## config.mk

```make
export PLATFORM = ihp-sg13g2
export DESIGN_NAME = alu_sequencer_flat
export DESIGN_NICKNAME = d
export VERILOG_FILES = /design/src/rtl/alu_sequencer_if.sv /design/src/rtl/alu_sequencer.sv /design/src/flat_wrapper.sv
export SDC_FILE = /design/constraint.sdc
export NUM_CORES = 1
export LEC_CHECK = 0
export ABC_AREA = 1
export BUFFER_PORTS_ARGS = -buffer_cell sg13g2_buf_2
export CORE_MARGIN = 20
export CORE_UTILIZATION = 40
export DETAILED_ROUTE_END_ITERATION = 12
export MAX_ROUTING_LAYER = Metal4
export PLACE_DENSITY_LB_ADDON = 0.25
export SETUP_SLACK_MARGIN = 0.4
export SLEW_MARGIN = 0
export SYNTH_ARGS = -nofsm -noshare
export SYNTH_HDL_FRONTEND = slang
export SYNTH_SLANG_ARGS = --single-unit
```

## constraint.sdc

```tcl
create_clock -name clk -period 2.21 [get_ports clk]
set_input_delay 0.1105 -clock clk [delete_from_list [all_inputs] [get_ports clk]]
set_output_delay 0.1105 -clock clk [all_outputs]
set_load 0.05 [all_outputs]
```

## src/rtl/alu_sequencer_if.sv

```systemverilog
// alu_sequencer_if: instruction fetch, data memory and ALU control bundle
interface alu_sequencer_if #(parameter int AW = 15);
    logic          imem_req;
    logic [AW-1:0] imem_addr;
    logic          imem_ack;
    logic [17:0]   imem_data;
    logic          dmem_req;
    logic          dmem_we;
    logic [AW-1:0] dmem_addr;
    logic [17:0]   dmem_wdata;
    logic          dmem_ack;
    logic [17:0]   dmem_rdata;
    logic          alu_en;
    logic [2:0]    alu_sig;
    logic [17:0]   alu_ina;
    logic [17:0]   alu_inb;
    logic [17:0]   alu_out;
    modport master (
        output imem_req, imem_addr, dmem_req, dmem_we, dmem_addr, dmem_wdata,
               alu_en, alu_sig, alu_ina, alu_inb,
        input  imem_ack, imem_data, dmem_ack, dmem_rdata, alu_out
    );
    modport slave (
        input  imem_req, imem_addr, dmem_req, dmem_we, dmem_addr, dmem_wdata,
               alu_en, alu_sig, alu_ina, alu_inb,
        output imem_ack, imem_data, dmem_ack, dmem_rdata, alu_out
    );
endinterface

```

## src/rtl/alu_sequencer.sv

```systemverilog
// alu_sequencer: multi-cycle fetch/decode/mem/exec control with accumulator, pc and return stack
module alu_sequencer #(
    parameter int AW    = 15,
    parameter int DEPTH = 8
) (
    input  logic                 clk,
    input  logic                 rst,
    input  logic                 start,
    alu_sequencer_if.master      bus,
    output logic [17:0]          acc,
    output logic [AW-1:0]        pc,
    output logic                 halted,
    output logic                 err
);
    typedef enum logic [2:0] {IDLE, FETCH, DECODE, MEM, EXEC, HALT} state_t;
    localparam int PW = $clog2(DEPTH) + 1;
    state_t        state;
    logic [17:0]   ir, opnd, wdata;
    logic [AW-1:0] stk [DEPTH];
    logic [PW-1:0] sp;
    logic [PW-2:0] top;
    logic [2:0]    op;
    logic [AW-1:0] tgt, tos;
    logic          full, empty, exec, we;
    assign op    = ir[17:15];
    assign tgt   = ir[AW-1:0];
    assign full  = sp == PW'(DEPTH);
    assign empty = sp == '0;
    assign top   = sp[PW-2:0] - 1'b1;
    assign tos   = empty ? '0 : stk[top];
    assign exec  = state == EXEC;
    assign we    = state == MEM && op == 3'd2;
    assign halted = state == HALT;
    assign bus.imem_req   = state == FETCH;
    assign bus.imem_addr  = state == FETCH ? pc : '0;
    assign bus.dmem_req   = state == MEM;
    assign bus.dmem_we    = we;
    assign bus.dmem_addr  = state == MEM ? tgt : '0;
    assign bus.dmem_wdata = we ? wdata : '0;
    assign bus.alu_en     = exec;
    assign bus.alu_sig    = exec ? op : '0;
    // ALU operand routing: only EXEC presents non-zero values
    assign bus.alu_ina = !exec ? '0 : (op == 3'd0 || op == 3'd2) ? acc : op == 3'd1 ? opnd : '0;
    assign bus.alu_inb = !exec ? '0 : op == 3'd0 ? opnd : op == 3'd3 ? 18'(tgt) : op == 3'd4 ? 18'(tos) : '0;
    always_ff @(posedge clk) begin
        if (rst) begin
            state <= IDLE;
            pc    <= '0;
            acc   <= '0;
            sp    <= '0;
            err   <= 1'b0;
            ir    <= '0;
            opnd  <= '0;
            wdata <= '0;
        end else begin
            case (state)
                IDLE: if (start) state <= FETCH;
                FETCH: if (bus.imem_ack) begin
                    ir    <= bus.imem_data;
                    state <= DECODE;
                end
                DECODE: if (op > 3'd4) begin
                    err   <= 1'b1;
                    state <= HALT;
                end else state <= op < 3'd2 ? MEM : EXEC;
                MEM: if (bus.dmem_ack) begin
                    if (we) begin
                        pc    <= pc + 1'b1;
                        state <= FETCH;
                    end else begin
                        opnd  <= bus.dmem_rdata;
                        state <= EXEC;
                    end
                end
                EXEC: begin
                    state <= FETCH;
                    case (op)
                        3'd0, 3'd1: begin
                            acc <= bus.alu_out;
                            pc  <= pc + 1'b1;
                        end
                        3'd2: begin
                            wdata <= bus.alu_out;
                            state <= MEM;
                        end
                        3'd3: if (full) begin
                            err   <= 1'b1;
                            state <= HALT;
                        end else begin
                            stk[sp[PW-2:0]] <= pc + 1'b1;
                            sp <= sp + 1'b1;
                            pc <= bus.alu_out[AW-1:0];
                        end
                        default: if (empty) begin
                            err   <= 1'b1;
                            state <= HALT;
                        end else begin
                            sp <= sp - 1'b1;
                            pc <= bus.alu_out[AW-1:0];
                        end
                    endcase
                end
                default: ;
            endcase
        end
    end
endmodule

```

## src/flat_wrapper.sv

```systemverilog
// flat-port wrapper written by rule: the top's interface ports become plain ports
module alu_sequencer_flat 
#(
    parameter int AW    = 15,
    parameter int DEPTH = 8
)
  (clk, rst, start, acc, pc, halted, err, bus_imem_req, bus_imem_addr, bus_dmem_req, bus_dmem_we, bus_dmem_addr, bus_dmem_wdata, bus_alu_en, bus_alu_sig, bus_alu_ina, bus_alu_inb, bus_imem_ack, bus_imem_data, bus_dmem_ack, bus_dmem_rdata, bus_alu_out);
  alu_sequencer_if #(.AW(AW)) bus_i ();
  input  logic clk;
  input  logic rst;
  input  logic start;
  output logic [17:0] acc;
  output logic [AW-1:0] pc;
  output logic halted;
  output logic err;
  output wire logic [$bits(bus_i.imem_req)-1:0] bus_imem_req;
  output wire logic [$bits(bus_i.imem_addr)-1:0] bus_imem_addr;
  output wire logic [$bits(bus_i.dmem_req)-1:0] bus_dmem_req;
  output wire logic [$bits(bus_i.dmem_we)-1:0] bus_dmem_we;
  output wire logic [$bits(bus_i.dmem_addr)-1:0] bus_dmem_addr;
  output wire logic [$bits(bus_i.dmem_wdata)-1:0] bus_dmem_wdata;
  output wire logic [$bits(bus_i.alu_en)-1:0] bus_alu_en;
  output wire logic [$bits(bus_i.alu_sig)-1:0] bus_alu_sig;
  output wire logic [$bits(bus_i.alu_ina)-1:0] bus_alu_ina;
  output wire logic [$bits(bus_i.alu_inb)-1:0] bus_alu_inb;
  input wire logic [$bits(bus_i.imem_ack)-1:0] bus_imem_ack;
  input wire logic [$bits(bus_i.imem_data)-1:0] bus_imem_data;
  input wire logic [$bits(bus_i.dmem_ack)-1:0] bus_dmem_ack;
  input wire logic [$bits(bus_i.dmem_rdata)-1:0] bus_dmem_rdata;
  input wire logic [$bits(bus_i.alu_out)-1:0] bus_alu_out;
  assign bus_imem_req = bus_i.imem_req;
  assign bus_imem_addr = bus_i.imem_addr;
  assign bus_dmem_req = bus_i.dmem_req;
  assign bus_dmem_we = bus_i.dmem_we;
  assign bus_dmem_addr = bus_i.dmem_addr;
  assign bus_dmem_wdata = bus_i.dmem_wdata;
  assign bus_alu_en = bus_i.alu_en;
  assign bus_alu_sig = bus_i.alu_sig;
  assign bus_alu_ina = bus_i.alu_ina;
  assign bus_alu_inb = bus_i.alu_inb;
  assign bus_i.imem_ack = bus_imem_ack;
  assign bus_i.imem_data = bus_imem_data;
  assign bus_i.dmem_ack = bus_dmem_ack;
  assign bus_i.dmem_rdata = bus_dmem_rdata;
  assign bus_i.alu_out = bus_alu_out;
  alu_sequencer #(.AW(AW), .DEPTH(DEPTH)) u_core (.clk(clk), .rst(rst), .start(start), .bus(bus_i), .acc(acc), .pc(pc), .halted(halted), .err(err));
endmodule
```

## ihp-sg13g2_excerpts/config.mk

```make
# From ihp-sg13g2/config.mk (excerpt)
# The design's config.mk overrides what is set with ?=.
export DONT_USE_CELLS += \
sg13g2_lgcp_1 \
sg13g2_sighold \
sg13g2_slgcp_1 \
sg13g2_dfrbp_2
export CORE_MARGIN ?= 17.5
export PLACE_DENSITY ?= 0.65
export MIN_ROUTING_LAYER    ?= Metal2
export MAX_ROUTING_LAYER    ?= Metal5
```

## ihp-sg13g2_excerpts/tech.lef

```lef
# From ihp-sg13g2/lef/sg13g2_tech.lef (excerpt)
LAYER Metal1
  TYPE ROUTING ;
  DIRECTION HORIZONTAL ;
  PITCH 0.42 ;
  WIDTH 0.16 ;
END Metal1
LAYER Metal2
  TYPE ROUTING ;
  DIRECTION VERTICAL ;
  PITCH 0.48 ;
  WIDTH 0.20 ;
END Metal2
LAYER Metal3
  TYPE ROUTING ;
  DIRECTION HORIZONTAL ;
  PITCH 0.42 ;
  WIDTH 0.20 ;
END Metal3
LAYER Metal4
  TYPE ROUTING ;
  DIRECTION VERTICAL ;
  PITCH 0.48 ;
  WIDTH 0.20 ;
END Metal4
LAYER Metal5
  TYPE ROUTING ;
  DIRECTION HORIZONTAL ;
  PITCH 0.42 ;
  WIDTH 0.20 ;
END Metal5
# From ihp-sg13g2/lef/sg13g2_stdcell.lef (excerpt)
SITE CoreSite
  CLASS CORE ;
  SIZE 0.48 BY 3.78 ;
END CoreSite
```

## ihp-sg13g2_excerpts/setRC.tcl

```tcl
# From ihp-sg13g2/setRC.tcl (excerpt)
# kohm/um and pF/um, for estimates until the routed wires are extracted.
set_layer_rc -layer Metal2 -resistance 2.53519E-03 -capacitance 1.69121E-04
set_layer_rc -layer Metal3 -resistance 1.54329E-03 -capacitance 1.82832E-04
set_layer_rc -layer Metal4 -resistance 6.31424E-04 -capacitance 1.66454E-04
set_layer_rc -layer Metal5 -resistance 6.84051E-04 -capacitance 8.57431E-05
set_wire_rc -signal -resistance 2.07259E-03 -capacitance 1.73072E-04
set_wire_rc -clock -resistance 2.48603E-03 -capacitance 1.44812E-04
```

## ihp-sg13g2_excerpts/cells.lib

```liberty
/* An excerpt, not the whole library; the values are those that the flow read. Cells: for some kinds
   of gate, the type with the most total area after synthesis of run 1. It also covers part of the
   worst setup path after layout of run 1. Delay tables are given for some arcs of that path, cut to
   the rows and columns near its slews and loads. The other tables are samples, cut to their first
   index points. Other cells, attributes and tables are omitted. */
/* ihp-sg13g2/lib/sg13g2_stdcell_typ_1p20V_25C.lib */
library (sg13g2_stdcell_typ_1p20V_25C) {
  delay_model : table_lookup;
  capacitive_load_unit (1,pf);
  leakage_power_unit : "1pW";
  time_unit : "1ns";
  voltage_unit : "1V";
  nom_temperature : 25;
  nom_voltage : 1.2;
  operating_conditions (sg13g2_stdcell_typ_1p20V_25C) {
    process : 1;
    temperature : 25;
    voltage : 1.2;
  }
  power_lut_template (POWER_7x7ds1) {
    variable_1 : input_transition_time;
    variable_2 : total_output_net_capacitance;
  }
  lu_table_template (TIMING_DELAY_7x7ds1) {
    variable_1 : input_net_transition;
    variable_2 : total_output_net_capacitance;
  }
  power_lut_template (passive_POWER_7x1ds1) {
    variable_1 : input_transition_time;
  }
  cell (sg13g2_a21oi_1) {
    area : 9.072;
    cell_leakage_power : 114.477;
    pin (Y) {
      direction : "output";
      function : "!((A1*A2)+B1)";
    }
    pin (A1) {
      direction : "input";
      capacitance : 0.00301392;
      rise_capacitance : 0.00298592;
      fall_capacitance : 0.00304192;
    }
    pin (A2) {
      direction : "input";
      capacitance : 0.00304949;
      rise_capacitance : 0.00309582;
      fall_capacitance : 0.00300316;
    }
    pin (B1) {
      direction : "input";
      capacitance : 0.00287829;
      rise_capacitance : 0.0029488;
      fall_capacitance : 0.00280779;
    }
  }
  cell (sg13g2_a21oi_2) {
    area : 14.5152;
    pin (Y) {
      direction : "output";
      function : "!((A1*A2)+B1)";
      timing () {
        related_pin : "A2";
        timing_sense : negative_unate;
        timing_type : combinational;
        cell_rise (TIMING_DELAY_7x7ds1) {
          index_1 ("0.174, 0.3294");
          index_2 ("0.001, 0.0468");
          values ( \
            "0.0945351, 0.246691", \
            "0.115043, 0.29586" \
          );
        }
      }
    }
    pin (A1) {
      direction : "input";
      capacitance : 0.00581304;
      rise_capacitance : 0.00575811;
      fall_capacitance : 0.00586796;
    }
    pin (A2) {
      direction : "input";
      capacitance : 0.00608028;
      rise_capacitance : 0.00617136;
      fall_capacitance : 0.0059892;
    }
    pin (B1) {
      direction : "input";
      capacitance : 0.00564011;
      rise_capacitance : 0.00578165;
      fall_capacitance : 0.00549856;
    }
  }
  cell (sg13g2_buf_2) {
    area : 9.072;
    pin (X) {
      direction : "output";
      function : "A";
      timing () {
        related_pin : "A";
        timing_sense : positive_unate;
        timing_type : combinational;
        cell_rise (TIMING_DELAY_7x7ds1) {
          index_1 ("0.0186, 0.0966, 0.174, 0.3294");
          index_2 ("0.001, 0.0468");
          values ( \
            "0.0560683, 0.126202", \
            "0.0935084, 0.164723", \
            "0.117733, 0.190429", \
            "0.152792, 0.229717" \
          );
        }
      }
    }
    pin (A) {
      direction : "input";
      capacitance : 0.00261926;
      rise_capacitance : 0.002663;
      fall_capacitance : 0.00257552;
    }
  }
  cell (sg13g2_buf_8) {
    area : 23.5872;
    pin (X) {
      direction : "output";
      function : "A";
      timing () {
        related_pin : "A";
        timing_sense : positive_unate;
        timing_type : combinational;
        cell_rise (TIMING_DELAY_7x7ds1) {
          index_1 ("0.0966, 0.174, 0.3294");
          index_2 ("0.001, 0.1872");
          values ( \
            "0.0936785, 0.167695", \
            "0.118276, 0.194256", \
            "0.153844, 0.234287" \
          );
        }
      }
    }
    pin (A) {
      direction : "input";
      capacitance : 0.00856578;
      rise_capacitance : 0.00870885;
      fall_capacitance : 0.00842272;
    }
  }
  cell (sg13g2_dfrbpq_1) {
    area : 48.9888;
    cell_leakage_power : 510.516;
    pin (Q) {
      direction : "output";
      function : "IQ";
    }
    pin (CLK) {
      direction : "input";
      capacitance : 0.00276968;
      rise_capacitance : 0.00296935;
      fall_capacitance : 0.00253673;
      internal_power () {
        rise_power (passive_POWER_7x1ds1) {
          index_1 ("0.0186, 0.0966");
          values ( \
            "0.0110468, 0.0106605" \
          );
        }
      }
    }
    pin (D) {
      direction : "input";
      capacitance : 0.00141962;
      rise_capacitance : 0.00140953;
      fall_capacitance : 0.00142972;
    }
    pin (RESET_B) {
      direction : "input";
      capacitance : 0.00508666;
      rise_capacitance : 0.00509659;
      fall_capacitance : 0.00507838;
    }
    ff (IQ,IQN) {
      clear : "RESET_B'";
      clocked_on : "CLK";
      next_state : "D";
    }
  }
  cell (sg13g2_dfrbpq_2) {
    area : 50.8032;
    pin (Q) {
      direction : "output";
      function : "IQ";
      timing () {
        related_pin : "CLK";
        timing_sense : non_unate;
        timing_type : rising_edge;
        cell_fall (TIMING_DELAY_7x7ds1) {
          index_1 ("0.0186, 0.0966, 0.174");
          index_2 ("0.001, 0.0468, 0.078");
          values ( \
            "0.166796, 0.229169, 0.264228", \
            "0.204373, 0.266674, 0.301771", \
            "0.229688, 0.291984, 0.327085" \
          );
        }
      }
    }
    pin (CLK) {
      direction : "input";
      capacitance : 0.00277906;
      rise_capacitance : 0.00297907;
      fall_capacitance : 0.00254571;
    }
    pin (D) {
      direction : "input";
      capacitance : 0.00142328;
      rise_capacitance : 0.00141333;
      fall_capacitance : 0.00143324;
    }
    pin (RESET_B) {
      direction : "input";
      capacitance : 0.00513072;
      rise_capacitance : 0.00514108;
      fall_capacitance : 0.00512209;
    }
    ff (IQ,IQN) {
      clear : "RESET_B'";
      clocked_on : "CLK";
      next_state : "D";
    }
  }
  cell (sg13g2_nand2_1) {
    area : 7.2576;
    cell_leakage_power : 81.2456;
    pin (Y) {
      direction : "output";
      function : "!(A*B)";
    }
    pin (A) {
      direction : "input";
      capacitance : 0.00288593;
      rise_capacitance : 0.00292764;
      fall_capacitance : 0.00284422;
    }
    pin (B) {
      direction : "input";
      capacitance : 0.00297812;
      rise_capacitance : 0.00309603;
      fall_capacitance : 0.0028602;
    }
  }
  cell (sg13g2_nand3_1) {
    area : 9.072;
    pin (Y) {
      direction : "output";
      function : "!(A*B*C)";
      timing () {
        related_pin : "A";
        timing_sense : negative_unate;
        timing_type : combinational;
        cell_rise (TIMING_DELAY_7x7ds1) {
          index_1 ("0.0186, 0.0966");
          index_2 ("0.001, 0.0234");
          values ( \
            "0.0256186, 0.0893872", \
            "0.0492942, 0.132368" \
          );
        }
      }
      timing () {
        related_pin : "C";
        timing_sense : negative_unate;
        timing_type : combinational;
        cell_fall (TIMING_DELAY_7x7ds1) {
          index_1 ("0.0186, 0.0966, 0.174");
          index_2 ("0.0234, 0.039");
          values ( \
            "0.192513, 0.285443", \
            "0.223763, 0.317191", \
            "0.250183, 0.344842" \
          );
        }
      }
    }
    pin (A) {
      direction : "input";
      capacitance : 0.00287977;
      rise_capacitance : 0.00291574;
      fall_capacitance : 0.0028438;
    }
    pin (B) {
      direction : "input";
      capacitance : 0.00300949;
      rise_capacitance : 0.00311491;
      fall_capacitance : 0.00290407;
    }
    pin (C) {
      direction : "input";
      capacitance : 0.00297917;
      rise_capacitance : 0.00310025;
      fall_capacitance : 0.00285809;
    }
  }
  cell (sg13g2_nor2_1) {
    area : 7.2576;
    cell_leakage_power : 82.9235;
    pin (Y) {
      direction : "output";
      function : "!(A+B)";
    }
    pin (A) {
      direction : "input";
      capacitance : 0.00304068;
      rise_capacitance : 0.00301218;
      fall_capacitance : 0.00306918;
    }
    pin (B) {
      direction : "input";
      capacitance : 0.00291906;
      rise_capacitance : 0.00299277;
      fall_capacitance : 0.00284534;
    }
  }
  cell (sg13g2_nor2_2) {
    area : 10.8864;
    pin (Y) {
      direction : "output";
      function : "!(A+B)";
      timing () {
        related_pin : "A";
        timing_sense : negative_unate;
        timing_type : combinational;
        cell_rise (TIMING_DELAY_7x7ds1) {
          index_1 ("0.0186, 0.0966");
          index_2 ("0.001, 0.0234, 0.039, 0.0648");
          values ( \
            "0.0393946, 0.106203, 0.15156, 0.226241", \
            "0.0627281, 0.136898, 0.183051, 0.258155" \
          );
        }
      }
    }
    pin (A) {
      direction : "input";
      capacitance : 0.00580332;
      rise_capacitance : 0.0057576;
      fall_capacitance : 0.00584904;
    }
    pin (B) {
      direction : "input";
      capacitance : 0.00560432;
      rise_capacitance : 0.00575112;
      fall_capacitance : 0.00545751;
    }
  }
  cell (sg13g2_o21ai_1) {
    area : 9.072;
    cell_leakage_power : 126.64;
    pin (Y) {
      direction : "output";
      function : "!((A1+A2)*B1)";
      internal_power () {
        related_pin : "B1";
        rise_power (POWER_7x7ds1) {
          index_1 ("0.0186, 0.0966");
          index_2 ("0.001, 0.0234, 0.039");
          values ( \
            "0.00172614, 0.00224959, 0.00224182", \
            "0.00156982, 0.00200902, 0.00204874" \
          );
        }
      }
    }
    pin (A1) {
      direction : "input";
      capacitance : 0.00337155;
      rise_capacitance : 0.00346418;
      fall_capacitance : 0.00327892;
    }
    pin (A2) {
      direction : "input";
      capacitance : 0.0033406;
      rise_capacitance : 0.00352754;
      fall_capacitance : 0.00315366;
    }
    pin (B1) {
      direction : "input";
      capacitance : 0.00320963;
      rise_capacitance : 0.00329962;
      fall_capacitance : 0.00311964;
    }
  }
}
```

* After elaboration in Yosys (flattened, before gate mapping)
Memory sizes are Yosys's and may differ from the RTL's. Index checks and enable logic that the tools add are counted. W data, S select, Z words.
Storage, ports and cells: flip-flop bits (word level) 95, RAM bits 120, output and inout bits 126, logic and storage cells 99, memories 1
Cells by class: add/subtract/negate cells 4, magnitude comparators 2, equality and inequality tests 23, mux-type cells 41, bitwise gates (word level) 2, reduce and logical (&&, ||, !) cells 18
Memories:
- u_core.stk | words 8, bits a word 15, rd ports 1, clocked after memory_dff 0, write ports 1, RTL line alu_sequencer.sv:19 | logic [AW-1:0] stk [DEPTH];
Operators by type and width (number):
- $mux W18 | 7
- $mux W15 | 8
- $pmux W15 S3 | 1
- $pmux W15 S2 | 1
- $mux W3 | 9
- $add A15 B1 Y15 const B | 1
- $pmux W3 S5 | 1
- $eq A3 B2 Y1 const B | 4
- $ne A2 B2 Y1 const B | 5
- $eq A3 B3 Y1 const B | 3
- $pmux W3 S3 | 1
- $mux W1 | 8
- $mux W4 | 2
- $ne A2 B1 Y1 const B | 4
- $pmux W4 S2 | 1
- $reduce_and A4 Y1 | 2
- $eq A3 B1 Y1 const B | 2
- $logic_not A3 Y1 | 2
- $ne A3 B2 Y1 const B | 2
- $reduce_and A2 Y1 | 3
- $reduce_and A6 Y1 | 1
- $reduce_and A5 Y1 | 1
- $reduce_bool A5 Y1 | 1
- $add A4 B1 Y4 const B | 1
- other kinds (16) | 19

* Longest topological paths before layout
Gate-level depths: netlist of run 1. An unclocked memory read counts as a cell.
depth in word-level cells 7, mapped depth 15, depth with buffers taken out 13

* Least setup slack after synthesis of run 1
No wires, ideal clock.
kind flip-flop to output port, start point register u_core.state[2], end point output bus_dmem_wdata[10], data arrival time 1.981 ns, required time 2.099 ns, path slack 0.118 ns, stages on the path, launching flop included 8, path buffers 2, path through dfrbpq_1 buf_2 nor3_2 inv_1 nor2_1 inv_1 buf_1 nor2_1
Between the ends: cells in the longest elaborated chain, start to end 3
RTL lines:
- from (decl) | RTL line alu_sequencer.sv:17 | state_t state;
- from (signal assigned) | RTL line alu_sequencer.sv:65 | end else state <= op < 3'd2 ? MEM : EXEC;
- $eq A3 B2 Y1
- via bus_dmem_req | RTL line flat_wrapper.sv:18 | output wire logic [$bits(bus_i.dmem_req)-1:0] bus_dmem_req;
- $logic_and A1 B1 Y1 | RTL line alu_sequencer.sv:32 | assign we = state == MEM && op == 3'd2;
- via bus_dmem_we | RTL line flat_wrapper.sv:19 | output wire logic [$bits(bus_i.dmem_we)-1:0] bus_dmem_we;
- $mux W18 | RTL line alu_sequencer.sv:39 | assign bus.dmem_wdata = we ? wdata : '0;
- to (decl) | RTL line flat_wrapper.sv:21 | output wire logic [$bits(bus_i.dmem_wdata)-1:0] bus_dmem_wdata;
The timed path passes the listed nets, and every way through them passes these cells.

* Worst setup path after layout of run 1
start point register u_core.sp[1], end point output bus_alu_inb[6]
Between the ends: cells in the longest elaborated chain, start to end 7, elaborated cells between the ends (all ways) 8, classes of those cells add/sub (1); mux (5); reduce/logical (1); memory (1)
RTL lines:
- from (decl) | RTL line alu_sequencer.sv:20 | logic [PW-1:0] sp;
- from (signal assigned) | RTL line alu_sequencer.sv:91 | sp <= sp + 1'b1;
- from (signal assigned) | RTL line alu_sequencer.sv:98 | sp <= sp - 1'b1;
- $sub A3 B1 Y3 | RTL line alu_sequencer.sv:29 | assign top = sp[PW-2:0] - 1'b1;
- $mem_v2 Z8 W15
- $mux W15 * | RTL line alu_sequencer.sv:30 | assign tos = empty ? '0 : stk[top];
- $mux W15 * | RTL line alu_sequencer.sv:44 | assign bus.alu_inb = !exec ? '0 : op == 3'd0 ? opnd : op == 3'd3 ? 18'(tgt) : op == 3'd4 ? 18'(tos) : '0;
- $mux W18 * (3 in series) | RTL line alu_sequencer.sv:44
- to (decl) | RTL line flat_wrapper.sv:25 | output wire logic [$bits(bus_i.alu_inb)-1:0] bus_alu_inb;
Every way passes the cells marked *; elsewhere a longest branch is shown, timed or not.

* Cells and area after synthesis of run 1, for the excerpt's cell types
Cells by type:
- dfrbpq_1 | number 215, area 10532.6 sq um
- o21ai_1 | number 180, area 1633.0 sq um
- a21oi_1 | number 158, area 1433.4 sq um
- nor2_1 | number 131, area 950.7 sq um
- nand2_1 | number 117, area 849.1 sq um
- nand3_1 | number 61, area 553.4 sq um
- buf_2 | number 11, area 99.8 sq um
- buf_8 | number 1, area 23.6 sq um
- nor2_2 | number 2, area 21.8 sq um
- types not in the excerpt (20) | number 353, area 2952.3 sq um
- all cells | number 1229, area 19049.6 sq um

* Cell delays on the worst setup path of the routed design of run 1
Extracted parasitics: loads include the wires, and delays are computed at the effective capacitance, not at the whole load.
Start of the path: kind flip-flop to output port, clock arrival at the launching flip-flop 0.3011 ns
Arc by arc:
- dfrbpq_2 | timing arc CLK to Q, edges rise to fall, wire delay to the input 0.0000 ns, input slew 0.0251 ns, fanout 4, load 0.0189 pF, arc delay 0.1942 ns, output arrival 0.4953 ns
- buf_1 | timing arc A to X, edges fall to fall, wire delay to the input 0.0002 ns, input slew 0.0416 ns, fanout 3, load 0.0158 pF, arc delay 0.0992 ns, output arrival 0.5947 ns
- nor2_2 | timing arc A to Y, edges fall to rise, wire delay to the input 0.0000 ns, input slew 0.0576 ns, fanout 4, load 0.0249 pF, arc delay 0.1257 ns, output arrival 0.7205 ns
- buf_2 | timing arc A to X, edges rise to rise, wire delay to the input 0.0004 ns, input slew 0.1185 ns, fanout 2, load 0.0098 pF, arc delay 0.1142 ns, output arrival 0.8350 ns
- buf_2 | timing arc A to X, edges rise to rise, wire delay to the input 0.0001 ns, input slew 0.0351 ns, fanout 5, load 0.0289 pF, arc delay 0.1064 ns, output arrival 0.9415 ns
- a22oi_1 | timing arc A1 to Y, edges rise to fall, wire delay to the input 0.0010 ns, input slew 0.0685 ns, fanout 1, load 0.0036 pF, arc delay 0.0764 ns, output arrival 1.0190 ns
- nand3_1 | timing arc A to Y, edges fall to rise, wire delay to the input 0.0000 ns, input slew 0.0853 ns, fanout 1, load 0.0048 pF, arc delay 0.0593 ns, output arrival 1.0783 ns
- nand3_1 | timing arc C to Y, edges rise to fall, wire delay to the input 0.0001 ns, input slew 0.0505 ns, fanout 1, load 0.0367 pF, arc delay 0.2834 ns, output arrival 1.3618 ns
- a21oi_2 | timing arc A2 to Y, edges fall to rise, wire delay to the input 0.0022 ns, input slew 0.3154 ns, fanout 1, load 0.0106 pF, arc delay 0.1506 ns, output arrival 1.5145 ns
- buf_8 | timing arc A to X, edges rise to rise, wire delay to the input 0.0001 ns, input slew 0.0979 ns, fanout 1, load 0.0575 pF, arc delay 0.1160 ns, output arrival 1.6307 ns
At the end point: data arrival time 1.6318 ns, required time 2.0995 ns, path slack 0.4677 ns

==> flow_summary.json, run 1 <==
{
  "cts_sinks": 215,
  "cp-startpoint": "u_core.sp[1]",
  "nets": 1814,
  "post-dp-hpwl_um": 38010,
  "globalplace.congestion": 0.6809,
  "pin_count": 185,
  "io_buffers": 184,
  "syn2layout_area_growth_pct": 30.75,
  "powerDensity_nw_per_um2": 437.1,
  "worstPathRequired_ns": 2.10,
  "synth_area_per_cell_um2": 15.50,
  "drive_above_1_share_pct": 18.46,
  "gr-total-overflow": 0,
  "firstDrtPassIters": 4,
  "taps": 0,
  "slew-limit-headroom_pct": 84.05,
  "netlist_area_um2": 19050,
  "p_leak_nw": 1505,
  "rows": 57,
  "final_cell_mix": "215 x tiehi, 209 x dfrbpq_1, 203 x buf_2",
  "cp-start-kind": "flip-flop",
  "grt_pass1_wl_um": 70560,
  "fin_crit_sh_pct": 78.84,
  "yosysWarnings": 1,
  "critPathMaxFanout": 5,
  "htree_levels": 2,
  "viasPerCell": 5.699,
  "grt_start_max_net_pins": 9,
  "holdCritStartpoint": "bus_dmem_rdata[2]",
  "ys_types": 29,
  "core_um2": 46950,
  "fin_crit_ns": 1.742,
  "cp.arrival_ns": 1.63,
  "rsz0062_at_grt": "yes",
  "ys_ff_latch": 215,
  "ff_latch_area_um2": 10540,
  "detail-route-antenna-nets": 0,
  "max_freq_mhz": 573.9,
  "multi_input_area_um2": 7141,
  "antenna_found_initial": 0,
  "holdCritPathClass": "primary input to flip-flop",
  "clock_latency_ns": 0.31,
  "clk_pin_slew_ns": 0.03,
  "drv_slew": 0,
  "synth_cells": 1229,
  "start_util_pct": 40.58,
  "route.detailed.wl_per_inst_um": 27.19,
  "run_status": "completed",
  "worstSetupPathType": "flip-flop to primary output",
  "drv_cap": 0,
  "final_common_cell": "tiehi",
  "num_vias": 10000,
  "hold_violations": 0,
  "r2r_start": "u_core.pc[0]",
  "seq_area_frac_synth_pct": 55.29,
  "setup_viol": 0,
  "cts_buffers": 32,
  "clockBufferDepth": 3,
  "cts_root_buffer": "buf_8",
  "setup_slack_ns": 0.4677,
  "dp_slack_ns": 0.3335,
  "grt_util_all_layers_pct": 12.66,
  "grt_pass1_vias": 10190,
  "drc": 0,
  "setup_tns_ns": 0,
  "drtIter0Drc": 580,
  "cp-end-kind": "primary output",
  "die-area_um2": 66690,
  "cts_tree": "done",
  "fanout_violations": 0,
  "skew_ns": 0.008729,
  "die_y_um": 258.3,
  "die_w_um": 258.3,
  "worst_pin_slew_ns": 0.3999,
  "ir_worst_vdd_uv": 14980,
  "wl_um": 47710,
  "fillCellCount": 2701,
  "num_antenna_cells": 0
}
critical path, stage by stage, from the launching register on:
cell	delay, ns
dfrbpq_2	0.19
buf_1	0.10
nor2_2	0.13
buf_2	0.11
buf_2	0.11
a22oi_1	0.08
nand3_1	0.06
nand3_1	0.28
a21oi_2	0.15
buf_8	0.12
flip-flops by register name (all words and copies together) (netlist names):
| name | flops |
|---|---|
| u_core.opnd | 18 |
| u_core.err | 1 |
| u_core.acc | 18 |
| u_core.state | 3 |
| u_core.pc | 15 |
| u_core.sp | 4 |
| u_core.wdata | 18 |
| u_core.ir | 18 |
| u_core.stk | 120 |
logic make-up (layout without fill, tap and decap cells):
| kind of cell | Yosys count | count (layout) | synth area share, % |
|---|---|---|---|
| AO/OA/AOI/OAI | 437 | 437 | 21.89 |
| AND/OR/NAND/NOR | 343 | 343 | 14.26 |
| buffers and inverters | 225 | 537 | 7.915 |
| flip-flops | 215 | 215 | 55.29 |
| XOR/XNOR | 8 | 8 | 0.6096 |
| other | 1 | 215 | 0.03810 |
layout make-up:
class	instances	area share, %
clock buffers	33	5.572
repair buffers	369	14.12
multi-input cells	788	28.67
clock inverters	1	0.02185
inverters	134	3.037
tie cells	215	6.264
flip-flops and latches	215	42.32
report_power, final:
| part | internal, mW | switching, mW |
|---|---|---|
| Combinational | 0.487 | 1.37 |
| Sequential | 5.72 | 0.196 |
| Clock | 2.00 | 1.12 |
| Total | 8.20 | 2.68 |
per-stage QoR:
step / power (mW) / cells / util [%] / hold slack, ns / area [um^2]
after CTS: 10.86 / 1729 / 52.00 / 0.002041 / 24420
after floorplan: 7.067 / 1443 / - / 0.2506 / 20610
after detailed placement: 7.729 / 1667 / 47.87 / 0.2826 / 22480
after global placement: 7.701 / 1667 / 47.87 / 0.2784 / 22480
final: 10.89 / 1755 / 53.06 / 0.02225 / 24910
after global routing: 11.25 / 1755 / 53.06 / 0.001885 / 24910
layer usage:
layer | global-route usage, % | wire length (um) | up-vias | part of all wire [%]
Metal5 | - | 0 | - | 0
Metal4 | 0.2097 | 1661 | 0 | 3.5
Metal3 | 15.01 | 21040 | 208 | 44
Metal2 | 22.13 | 25010 | 4623 | 52
Metal1 | - | - | 5170 | -
synth_stat cells (all sizes together):
cell | number | area (um^2)
nor3 | 12 | 137.9
nand2 | 124 | 925.3
nand4 | 2 | 21.77
a22oi | 90 | 976.4
nand3 | 61 | 553.4
or2 | 2 | 18.14
a21oi | 158 | 1433
a221oi | 7 | 101.6
o21ai | 180 | 1633
and2 | 1 | 9.072
nor2 | 133 | 972.5
and3 | 1 | 12.70
nor4 | 1 | 10.89
dfrbpq | 215 | 10530
tiehi | 1 | 7.258
nand2b | 1 | 9.072
xnor2 | 7 | 101.6
inv | 134 | 738.5
xor2 | 1 | 14.52
nor2b | 5 | 45.36
buf | 91 | 769.3
a21o | 2 | 25.40
worst paths after layout:
check                                          to  depth (start not counted)  slack [ns]
worst max-delay path               bus_alu_inb[6]                          9        0.47
worst min-delay path               u_core.opnd[2]                          3        0.02
worst max register to register  u_core.stk[0][14]                         11        0.49
worst min register to register   u_core.stk[0][8]                          2        0.29
timing repair:
action	in CTS	in global routing
hold buffers	20	1
gates resized for setup	39	74
endpoints found under the hold margin	22	1
pin swaps	10	30
endpoints found under the setup margin	47	142
setup buffers	8	25
(Power assumes the default switching activity.)
==> inputs of run 2 (changes only) <==
clock period = 1.8 ns   (was 2.21 ns; I/O delays follow)
==> run 2 against run 1 <==
  * Cell count rose by 4.7%
  * Final area is 8.1% higher
  * Worst setup slack worse by 0.38 ns
  * Core utilization is 4.3 points higher
  * Largest power group unchanged
  * Sequential share of layout area is 3.1 points lower
  * Global-route usage is 0.71 points higher
  * Critical path depth unchanged
  * Non-clock buffer count rose by 82
==> flow_summary.json, run 2 (same netlist as run 1, synthesis figures left out) <==
{
  "run_status": "completed",
  "viasPerCell": 5.707,
  "cp-startpoint": "u_core.sp[0]",
  "num_vias": 10480,
  "hold_violations": 0,
  "timing.rr.end": "u_core.stk[0][2]",
  "ir_worst_vdd_uv": 12030,
  "gr-total-overflow": 0,
  "wirelength_metal2_um": 26130,
  "post-dp-hpwl_um": 38270,
  "grt_pass1_vias": 10720,
  "p_leak_nw": 1433,
  "largest_reg_flops": 120,
  "cp.arrival_ns": 1.62,
  "grt_util_all_layers_pct": 13.37,
  "fin_crit_sh_pct": 94.85,
  "cts_root_buffer": "buf_8",
  "r2r_start": "u_core.pc[1]",
  "clock_latency_ns": 0.31,
  "drv_slew": 0,
  "cp-start-kind": "flip-flop",
  "die-area_um2": 66690,
  "die_y_um": 258.3,
  "r2r_setup_slack_ns": 0.18,
  "htree_levels": 2,
  "skew_ns": 0.01037,
  "die_w_um": 258.3,
  "nets": 1896,
  "worstPathRequired_ns": 1.71,
  "reg2regPathDepth": 18,
  "clockBufferDepth": 3,
  "worst_pin_slew_ns": 0.4160,
  "syn2layout_area_growth_pct": 41.38,
  "final_cell_mix": "215 x tiehi, 202 x dfrbpq_1, 191 x buf_2",
  "num_antenna_cells": 0,
  "route.detailed.wl_per_inst_um": 27.55,
  "fanout_violations": 0,
  "cts_tree": "done",
  "io_buffers": 184,
  "critPathMaxFanout": 8,
  "detail-route-antenna-nets": 0,
  "globalplace.congestion": 0.6896,
  "cts_buffers": 32,
  "final_common_cell": "tiehi",
  "drc": 0,
  "rsz0062_at_grt": "yes",
  "max_freq_mhz": 585.7,
  "grt_start_max_net_pins": 9,
  "grt_pass1_wl_um": 74740,
  "worstSetupPathType": "flip-flop to primary output",
  "powerDensity_nw_per_um2": 510.8,
  "highest_layer": "Metal4",
  "antenna_found_initial": 0,
  "setup_viol": 0,
  "slew-limit-headroom_pct": 83.41,
  "drv_cap": 0,
  "taps": 0,
  "fin_total_pwr_mw": 13.76,
  "core_um2": 46950,
  "cp-end-kind": "primary output",
  "firstDrtPassIters": 5,
  "fin_crit_ns": 1.707,
  "clk_pin_slew_ns": 0.03,
  "drtIter0Drc": 693,
  "setup_tns_ns": 0,
  "rows": 57,
  "start_util_pct": 40.58,
  "cts_sinks": 215,
  "holdCritPathClass": "primary input to flip-flop",
  "dr_wl_metal4_um": 1989,
  "wl_metal3_um": 22490,
  "drive_above_1_share_pct": 26.89,
  "wl_um": 50610,
  "crit_path_end": "bus_alu_inb[5]",
  "pin_count": 185
}
==> run 2: layout make-up <==
cell class / count / area [um^2]
clock buffer: 33 / 1388
clock inverter: 1 / 5.443
fill: 2540 / 20020
inverter: 134 / 881.8
multi-input combinational: 788 / 7537
sequential: 215 / 10560
tie: 215 / 1560
timing repair buffer: 451 / 5008
==> run 2: per-stage QoR <==
stage / util, % / cells / instance area, um^2 / setup slack, ns / hold slack (ns)
after floorplan: - / 1443 / 21660 / 0.2093 / 0.2301
after global routing: 57.37 / 1837 / 26940 / 0.007577 / 0.001773
final: 57.37 / 1837 / 26940 / 0.09265 / 0.01412
after detailed placement: 48.87 / 1669 / 22950 / 0.1362 / 0.2809
after global placement: 48.87 / 1669 / 22950 / 0.1253 / 0.2706
after CTS: 56.10 / 1811 / 26340 / 0.08672 / 0.001290
==> run 2: layer usage <==
layer | track usage, % | up-vias
Metal1 | - | 5350
Metal2 | 23.38 | 4828
Metal3 | 15.92 | 305
Metal4 | 0.1048 | 0
Metal5 | - | -
==> run 2: power by group <==
group | internal, mW | total (mW) | switching, mW
logic | 0.822 | 2.64 | 1.82
registers | 7.03 | 7.28 | 0.250
clock network | 2.45 | 3.84 | 1.39
total | 10.3 | 13.8 | 3.45
==> run 2: repair_timing <==
action / 4_1_cts / 5_1_grt
hold buffers: 33 / 1
cloned: 0 / 0
setup buffers: 75 / 25
hold endpoints to repair: 35 / 1
pin swaps: 48 / 37
resized for setup: 162 / 76
endpoints found under the setup margin: 199 / 272
==> run 2: worst min path at each step <==
stage,from,to,slack (ns),cells past startpoint
final,bus_alu_out[12],u_core.wdata[12],0.01,3
after global routing,bus_alu_out[8],u_core.wdata[8],0.002,3
after CTS,bus_dmem_rdata[17],u_core.opnd[17],0.001,3
after detailed placement,rst,u_core.err,0.28,2
after global placement,rst,u_core.err,0.27,2
after floorplan,bus_dmem_rdata[16],u_core.opnd[16],0.23,2
==> run 2: worst max-delay path, stage by stage, from the launching register on <==
cell and delay [ns]:
dfrbpq_2 0.21, buf_1 0.09, nand2_1 0.11, inv_4 0.10
buf_2 0.14, a22oi_1 0.09, nand3_1 0.08, nand3_1 0.24
a21oi_2 0.14, buf_8 0.11
